**src/rtl/vcdemux_buf_pkg.sv**
```systemverilog
// Shared widths and types for the VC demux receive buffer.
// The width/count macros can be overridden on the command line; they default to 8-bit flits and 4 VCs of depth 4.
`ifndef DATA_WIDTH
`define DATA_WIDTH 8
`endif
`ifndef VCH_WIDTH_NUM
`define VCH_WIDTH_NUM 2
`endif
`ifndef VC_NUM
`define VC_NUM 4
`endif
`ifndef VC_FIFO_DEPTH
`define VC_FIFO_DEPTH 4
`endif

package vcdemux_buf_pkg;

    localparam int DATA_W        = `DATA_WIDTH;
    localparam int VCH_W         = `VCH_WIDTH_NUM;
    localparam int VC_NUM        = `VC_NUM;
    localparam int VC_FIFO_DEPTH = `VC_FIFO_DEPTH;

    typedef logic [DATA_W-1:0] flit_t;
    typedef logic [VCH_W-1:0]  vch_t;

    // Tags outside 0..VC_NUM-1 decode to no VC at all.
    function automatic logic [VC_NUM-1:0] vc_onehot(input logic valid, input vch_t vch);
        logic [VC_NUM-1:0] oh;
        oh = '0;
        for (int i = 0; i < VC_NUM; i++) begin
            oh[i] = valid && (vch == vch_t'(i));
        end
        return oh;
    endfunction

endpackage

```
**src/rtl/vcdemux_buf_if.sv**
```systemverilog
// Link-side and router-side signal bundle of the VC demux buffer.
// The slave modport is the buffer itself; the master modport is its environment.
interface vcdemux_buf_if;
    import vcdemux_buf_pkg::*;

    logic                     ivalid;
    vch_t                     ivch;
    flit_t                    idata;
    logic [VC_NUM-1:0]        ovalid;
    logic [VC_NUM*DATA_W-1:0] odata;
    logic [VC_NUM*VCH_W-1:0]  ovch;
    logic [VC_NUM-1:0]        ready;
    logic [VC_NUM-1:0]        ocredit;
    logic                     ovf_err;

    modport master (
        output ivalid, ivch, idata, ready,
        input  ovalid, odata, ovch, ocredit, ovf_err
    );

    modport slave (
        input  ivalid, ivch, idata, ready,
        output ovalid, odata, ovch, ocredit, ovf_err
    );

endinterface

```
**src/rtl/vcdemux_buf_vc_fifo.sv**
```systemverilog
// Single-write / single-read synchronous FIFO holding the flits of one VC.
// Caller only pushes when not full (or popping) and only pops when not empty.
module vc_fifo
    import vcdemux_buf_pkg::*;
#(
    parameter int DEPTH = VC_FIFO_DEPTH
) (
    input  logic                       clk,
    input  logic                       reset,
    input  logic                       push,
    input  logic                       pop,
    input  flit_t                      wdata,
    output logic                       full,
    output logic                       empty,
    output flit_t                      head,
    output logic [$clog2(DEPTH+1)-1:0] count
);

    localparam int PTR_W = $clog2(DEPTH);
    localparam int CNT_W = $clog2(DEPTH+1);

    flit_t            mem_q [DEPTH];
    flit_t            mem_d [DEPTH];
    logic [PTR_W-1:0] wr_ptr_q, wr_ptr_d;
    logic [PTR_W-1:0] rd_ptr_q, rd_ptr_d;
    logic [CNT_W-1:0] count_q, count_d;

    assign full  = (count_q == CNT_W'(DEPTH));
    assign empty = (count_q == '0);
    assign head  = empty ? '0 : mem_q[rd_ptr_q];
    assign count = count_q;

    always_comb begin
        // NOTE: every comb output gets a default first, so no path leaves it unassigned (no latch).
        mem_d    = mem_q;
        wr_ptr_d = wr_ptr_q;
        rd_ptr_d = rd_ptr_q;
        count_d  = count_q;
        if (push) begin
            mem_d[wr_ptr_q] = wdata;
            wr_ptr_d        = wr_ptr_q + PTR_W'(1);
        end
        if (pop) begin
            rd_ptr_d = rd_ptr_q + PTR_W'(1);
        end
        case ({push, pop})
            2'b10:   count_d = count_q + CNT_W'(1);
            2'b01:   count_d = count_q - CNT_W'(1);
            default: count_d = count_q;
        endcase
    end

    // NOTE: state registers use non-blocking assignments so all flops update together at the edge.
    always_ff @(posedge clk or negedge reset) begin
        if (!reset) begin
            wr_ptr_q <= '0;
            rd_ptr_q <= '0;
            count_q  <= '0;
        end else begin
            wr_ptr_q <= wr_ptr_d;
            rd_ptr_q <= rd_ptr_d;
            count_q  <= count_d;
        end
    end

    // NOTE: storage is not reset; count_q==0 already masks stale entries and head is forced to 0.
    always_ff @(posedge clk) begin
        mem_q <= mem_d;
    end

endmodule

```
**src/rtl/vcdemux_buf.sv**
```systemverilog
// Receive-side VC demux: steers link flits into per-VC FIFOs, presents heads, returns credits.
// Define VCDEMUX_OVF_CHECK_EN to build the sticky ovf_err detector; otherwise ovf_err is tied 0.
module vcdemux_buf
    import vcdemux_buf_pkg::*;
#(
    parameter int DEPTH = VC_FIFO_DEPTH
) (
    input  logic          clk,
    input  logic          reset,
    vcdemux_buf_if.slave  bus
);

    localparam int CNT_W = $clog2(DEPTH+1);

    logic [VC_NUM-1:0] push_req, push_ok, pop;
    logic [VC_NUM-1:0] full, empty;
    logic [VC_NUM-1:0] credit_q, credit_d;
    flit_t             head  [VC_NUM];
    logic [CNT_W-1:0]  count [VC_NUM];

    // A full VC still takes a flit when its head leaves in the same cycle.
    always_comb begin
        push_req = vc_onehot(bus.ivalid, bus.ivch);
        pop      = bus.ready & ~empty;
        push_ok  = push_req & (~full | pop);
        credit_d = pop;
    end

    for (genvar n = 0; n < VC_NUM; n++) begin : g_vc
        vc_fifo #(.DEPTH(DEPTH)) u_fifo (
            .clk   (clk),
            .reset (reset),
            .push  (push_ok[n]),
            .pop   (pop[n]),
            .wdata (bus.idata),
            .full  (full[n]),
            .empty (empty[n]),
            .head  (head[n]),
            .count (count[n])
        );

        assign bus.ovalid[n]                  = ~empty[n];
        assign bus.odata[n*DATA_W +: DATA_W]  = head[n];
        assign bus.ovch[n*VCH_W +: VCH_W]     = vch_t'(n);

        a_count_range: assert property (@(posedge clk) disable iff (!reset)
            count[n] <= CNT_W'(DEPTH));
    end

    always_ff @(posedge clk or negedge reset) begin
        if (!reset) begin
            credit_q <= '0;
        end else begin
            credit_q <= credit_d;
        end
    end

    assign bus.ocredit = credit_q;

`ifdef VCDEMUX_OVF_CHECK_EN
    logic ovf_q, ovf_d, bad_vch;

    if (VCH_W > 2) begin : g_vch_chk
        assign bad_vch = bus.ivalid && (32'(bus.ivch) >= VC_NUM);
    end else begin : g_vch_ok
        assign bad_vch = 1'b0;
    end

    always_comb begin
        ovf_d = ovf_q | (|(push_req & ~push_ok)) | bad_vch;
    end

    always_ff @(posedge clk or negedge reset) begin
        if (!reset) begin
            ovf_q <= 1'b0;
        end else begin
            ovf_q <= ovf_d;
        end
    end

    assign bus.ovf_err = ovf_q;
`else
    assign bus.ovf_err = 1'b0;
`endif

endmodule

```
**src/flat_wrapper.sv**
```systemverilog
// flat-port wrapper written by rule: the top's interface ports become plain ports
module vcdemux_buf_flat import vcdemux_buf_pkg::*;
#(
    parameter int DEPTH = VC_FIFO_DEPTH
)
  (clk, reset, bus_ivalid, bus_ivch, bus_idata, bus_ready, bus_ovalid, bus_odata, bus_ovch, bus_ocredit, bus_ovf_err);
  vcdemux_buf_if bus_i ();
  input  logic clk;
  input  logic reset;
  input wire logic [$bits(bus_i.ivalid)-1:0] bus_ivalid;
  input wire logic [$bits(bus_i.ivch)-1:0] bus_ivch;
  input wire logic [$bits(bus_i.idata)-1:0] bus_idata;
  input wire logic [$bits(bus_i.ready)-1:0] bus_ready;
  output wire logic [$bits(bus_i.ovalid)-1:0] bus_ovalid;
  output wire logic [$bits(bus_i.odata)-1:0] bus_odata;
  output wire logic [$bits(bus_i.ovch)-1:0] bus_ovch;
  output wire logic [$bits(bus_i.ocredit)-1:0] bus_ocredit;
  output wire logic [$bits(bus_i.ovf_err)-1:0] bus_ovf_err;
  assign bus_i.ivalid = bus_ivalid;
  assign bus_i.ivch = bus_ivch;
  assign bus_i.idata = bus_idata;
  assign bus_i.ready = bus_ready;
  assign bus_ovalid = bus_i.ovalid;
  assign bus_odata = bus_i.odata;
  assign bus_ovch = bus_i.ovch;
  assign bus_ocredit = bus_i.ocredit;
  assign bus_ovf_err = bus_i.ovf_err;
  vcdemux_buf #(.DEPTH(DEPTH)) u_core (.clk(clk), .reset(reset), .bus(bus_i));
endmodule
```
**config.mk**
```make
export PLATFORM = ihp-sg13g2
export DESIGN_NAME = vcdemux_buf_flat
export DESIGN_NICKNAME = d
export VERILOG_FILES = /design/src/rtl/vcdemux_buf_pkg.sv /design/src/rtl/vcdemux_buf_if.sv /design/src/rtl/vcdemux_buf_vc_fifo.sv /design/src/rtl/vcdemux_buf.sv /design/src/flat_wrapper.sv
export SDC_FILE = /design/constraint.sdc
export NUM_CORES = 1
export LEC_CHECK = 0
export BUFFER_PORTS_ARGS = -buffer_cell sg13g2_buf_2
export CELL_PAD_IN_SITES_DETAIL_PLACEMENT = 0
export CELL_PAD_IN_SITES_GLOBAL_PLACEMENT = 2
export CORE_ASPECT_RATIO = 0.75
export CORE_MARGIN = 30
export CORE_UTILIZATION = 45
export CTS_CLUSTER_SIZE = 6
export DETAILED_ROUTE_END_ITERATION = 12
export PLACE_DENSITY_LB_ADDON = 0.1
export SKIP_LAST_GASP = 1
export SLEW_MARGIN = 25
export SYNTH_ARGS = -nofsm -noshare
export SYNTH_HDL_FRONTEND = slang
export SYNTH_HIERARCHICAL = 1
export SYNTH_SLANG_ARGS = --single-unit
export TNS_END_PERCENT = 1
```
**constraint.sdc**
```tcl
create_clock -name clk -period 1.9 [get_ports clk]
set_input_delay 0.285 -clock clk [delete_from_list [all_inputs] [get_ports clk]]
set_output_delay 0.285 -clock clk [all_outputs]
set_load 0.01 [all_outputs]
```
==> insert_results.sql <==
INSERT INTO impl_metrics (metric_group, metric, value, unit) VALUES
('worst_setup_path', 'worst_path_dominant_cell_family', 'flip-flops', ''),
('detailed_routing', 'dr.pass1.iters', '4', ''),
('worst_setup_path', 'cp-end-kind', 'primary output', ''),
('clock_network', 'tritoncts', 'done', ''),
('grt', 'grt_max_degree', '17', ''),
('hold_path', 'min_delay_path_depth', '2', ''),
('synth', 'yosysUniqueCellTypes', '25', ''),
('clock_network', 'clock_path_buffers', '3', ''),
('run', 'cap_violations', '0', ''),
('status', 'outcome', 'finished with violations', ''),
('clock_network', 'count_of_h_tree_levels_built_during_cts', '5', ''),
('sta', 'finalSetupViolCount', '0', ''),
('synth', 'seq_area_frac_synth', '0.592', ''),
('placed_design', 'place.port_buffers', '56', ''),
('detailed_routing', 'routedLengthmetal2', '12100', 'µm'),
('floorplan', 'floorplan.rows', '39', ''),
('worst_setup_path', 'worst_path_depth', '4', ''),
('clock_network', 'cts-resized-gates', '0', ''),
('floorplan', 'die_x', '258', 'µm'),
('floorplan', 'die_h', '209', 'µm'),
('sta', 'skew', '0.00584', 'ns'),
('detailed_routing', 'avgRoutedWirePerCell', '29.8', 'µm'),
('grt', 'grt_antenna_before_repair', '0', ''),
('placed_design', 'gp_routability_congestion', '0.498', ''),
('synth', 'yosys_register_bits', '160', ''),
('detailed_routing', 'drt_iter0_drc', '150', ''),
('worst_setup_path', 'cp.required', '1.62', 'ns'),
('detailed_routing', 'route.detailed.vias_per_inst', '5.58', ''),
('detailed_routing', 'postRouteWirelength', '22600', 'µm'),
('worst_setup_path', 'crit_path_start_kind', 'register', ''),
('clock_network', 'insertion_delay', '0.37', 'ns'),
('detailed_routing', 'dr_total_vias', '4227', ''),
('synth', 'synth.cell_area', '13200', 'µm²'),
('clock_network', 'ctsRootBufferMaster', 'buf_8', ''),
('sta', 'tns', '0', 'ns'),
('power_and_ir_drop', 'irDropWorstVdd', '20400', 'µV'),
('sta', 'timing_max_transition_violations_final', '0', ''),
('sta', 'finalCriticalPeriod', '1.74', 'ns'),
('detailed_routing', 'metal3RoutedLength', '10400', 'µm'),
('floorplan', 'floorplan.die_area', '53800', 'µm²'),
('sta', 'worst_slew_pin_slew', '0.383', 'ns'),
('synth', 'ys_warn_count', '8', ''),
('hold_path', 'min-delay-path-class', 'input port to register', ''),
('power_and_ir_drop', 'design_power_total', '0.0148', 'W'),
('detailed_routing', 'drt_drc_violations_left', '0', ''),
('clock_network', 'cts.reportedPaths.clkPinSlew', '0.02', 'ns'),
('sta', 'rsz0062_at_grt', 'no', ''),
('status', 'failed_checks', 'fanout limit', ''),
('grt', 'globalRoute.totalOverflow', '0', ''),
('final_layout', 'antenna_cells', '0', ''),
('detailed_routing', 'top_layer', 'Metal5', ''),
('worst_setup_path', 'cp.buffers_inverters', '2', ''),
('power_and_ir_drop', 'total_leakage_power', '926', 'nW'),
('clock_network', 'clock-sinks', '160', ''),
('sta', 'max-slew-margin-rel', '0.847', ''),
('worst_setup_path', 'worstPathCellList', 'buf_1, mux4_1, nor2b_1, buf_2', ''),
('synth', 'synth_area_per_cell', '26.8', 'µm²'),
('final_layout', 'number_of_nets_at_the_end_of_the_flow', '776', ''),
('power_and_ir_drop', 'power.density', '905', 'nW/µm²'),
('clock_network', 'post-cts-setup-buffers', '0', ''),
('sta', 'post-route-period-util', '0.918', ''),
('sta', 'fmaxAchievable', '573', 'MHz'),
('grt', 'via_count_of_the_first_global_routing_pass', '4699', ''),
('worst_setup_path', 'cp_max_fo', '8', ''),
('clock_network', 'cts_buffers', '49', ''),
('detailed_routing', 'drt.antenna.violating_nets', '0', ''),
('worst_setup_path', 'timing.critical_path.slowest_cell_delay', '0.41', 'ns'),
('floorplan', 'initial_core_util', '0.454', ''),
('placed_design', 'dpl.hpwl', '16800', 'µm'),
('sta', 'pins_over_their_fanout_limit', '1', ''),
('grt', 'grt_first_pass_wirelength', '33900', 'µm'),
('clock_network', 'cts_hold_buf', '0', ''),
('synth', 'count_of_mapped_cells_out_of_synthesis', '495', ''),
('final_layout', 'post_route_cells_drive_above_1_share', '0.177', ''),
('floorplan', 'design.core.area', '29200', 'µm²'),
('worst_setup_path', 'cell_count_of_the_worst_reg_to_reg_path', '7', ''),
('sta', 'hold_viol', '0', ''),
('floorplan', 'io_pins', '66', ''),
('floorplan', 'tap-cell-count', '0', ''),
('final_layout', 'area_delta_synth_final', '23.5', '%'),
('worst_setup_path', 'cp_max_delay_cell', 'dfrbpq_1', ''),
('detailed_routing', 'metal4WireLength', '55', 'µm'),
('worst_setup_path', 'crit_type', 'register to primary output', ''),
('worst_setup_path', 'worstPathArrival', '1.46', 'ns'),
('grt', 'grtUsageTotal', '0.0564', '');
## where the power goes
part	internal (W)	switching [W]
clock network	0.00249	0.00111
logic	0.00234	0.00122
registers	0.00685	0.000788
## cell families (layout without fill, tap and decap cells)
group           Yosys count  count (layout)  synth area share
simple gates             96              96            0.0732
flops                   160             160             0.592
compound gates            5               5           0.00396
mux                     164             164             0.273
xor+xnor                 28              28            0.0307
buf+inv                  36             167            0.0240
other cells               6             137           0.00329
## layer usage
layer / GRT usage / vias to the layer above
Metal1: - / 2312
Metal4: 0 / 2
Metal5: 0 / -
Metal2: 0.133 / 1891
Metal3: 0.0962 / 22
## synthesized netlist by cell type (all sizes together)
cell      n  area (µm²)
a21oi     1        9.07
a22oi     4        43.4
and2      8        72.6
buf      25         236
dfrbpq  160        7840
inv      11        81.6
mux2    132        2400
mux4     32        1220
nand2    10        72.6
nand3     5        45.4
nand3b    4        50.8
nor2     12         102
nor2b    46         435
nor3      9         147
nor4      2        43.5
tiehi     5        36.3
tielo     1        7.26
xnor2    16         232
xor2     12         174
## cell usage in the layout, fill, tap and decap left out
cell and n:
buf_16 16, nor4_2 2, buf_8 33, xor2_1 12
and2_1 8, inv_4 4, nor3_2 9, nor2_1 8
nand3b_1 4, buf_1 46, inv_1 7, mux2_1 132
mux4_1 32, tielo 5, nor2b_1 41, nor2b_2 5
tiehi 132, a21oi_1 1, nor2_2 4, buf_2 61
a22oi_1 4, dfrbpq_1 160, nand3_1 5, xnor2_1 16
nand2_1 10
## layout make-up
| type | count | area (µm²) |
|---|---|---|
| clock buffer | 49 | 1500 |
| fill | 1456 | 12800 |
| inverter | 11 | 81.6 |
| multi-input combinational | 293 | 5040 |
| sequential | 160 | 7840 |
| tie | 137 | 994 |
| timing repair buffer | 107 | 887 |
## worst paths after layout
check	from	end	slack, ns
min reg2reg	u_core/g_vc[0].u_fifo/count[2]$_DFFE_PN0P_	u_core/g_vc[0].u_fifo/count[2]$_DFFE_PN0P_	0.30
max in group asynchronous	reset	u_core/g_vc[0].u_fifo/count[1]$_DFFE_PN0P_	1.22
max	u_core/g_vc[2].u_fifo/rd_ptr_q[0]$_DFFE_PN0P_	bus_odata[21]	0.16
max reg2reg	u_core/g_vc[0].u_fifo/count[0]$_DFFE_PN0P_	u_core/g_vc[0].u_fifo/mem_q[22]$_DFFE_PP_	0.30
min in group asynchronous	reset	u_core/bus.ocredit[1]$_DFF_PN0_	0.19
min	bus_ready[2]	u_core/bus.ocredit[2]$_DFF_PN0_	0.12
## sequential cells by signal, indices dropped and copies added (netlist names)
signal,cells
u_core/g_vc.u_fifo/mem_q,128
u_core/bus.ocredit,4
u_core/g_vc.u_fifo/wr_ptr_q,8
u_core/g_vc.u_fifo/rd_ptr_q,8
u_core/g_vc.u_fifo/count,12
## stage by stage
step,area [µm²],std cells,util,hold WS (ns),setup WS [ns]
after floorplan,14200,626,-,0.278,0.507
after global placement,14800,708,0.509,0.288,0.289
after detailed placement,14800,708,0.509,0.296,0.227
after CTS,16300,757,0.561,0.0969,0.129
after global routing,16300,757,0.561,0.0919,0.0701
final,16300,757,0.561,0.123,0.156
## worst reg2reg max path: stages, from the launching register on
cell      delay, ns
dfrbpq_1       0.24
nor3_2         0.08
nor2b_2        0.13
nor2b_2        0.06
nor4_2         0.31
nand2_1        0.18
nor2_2         0.26
mux2_1         0.22
Power figures use the tool's default switching activity.
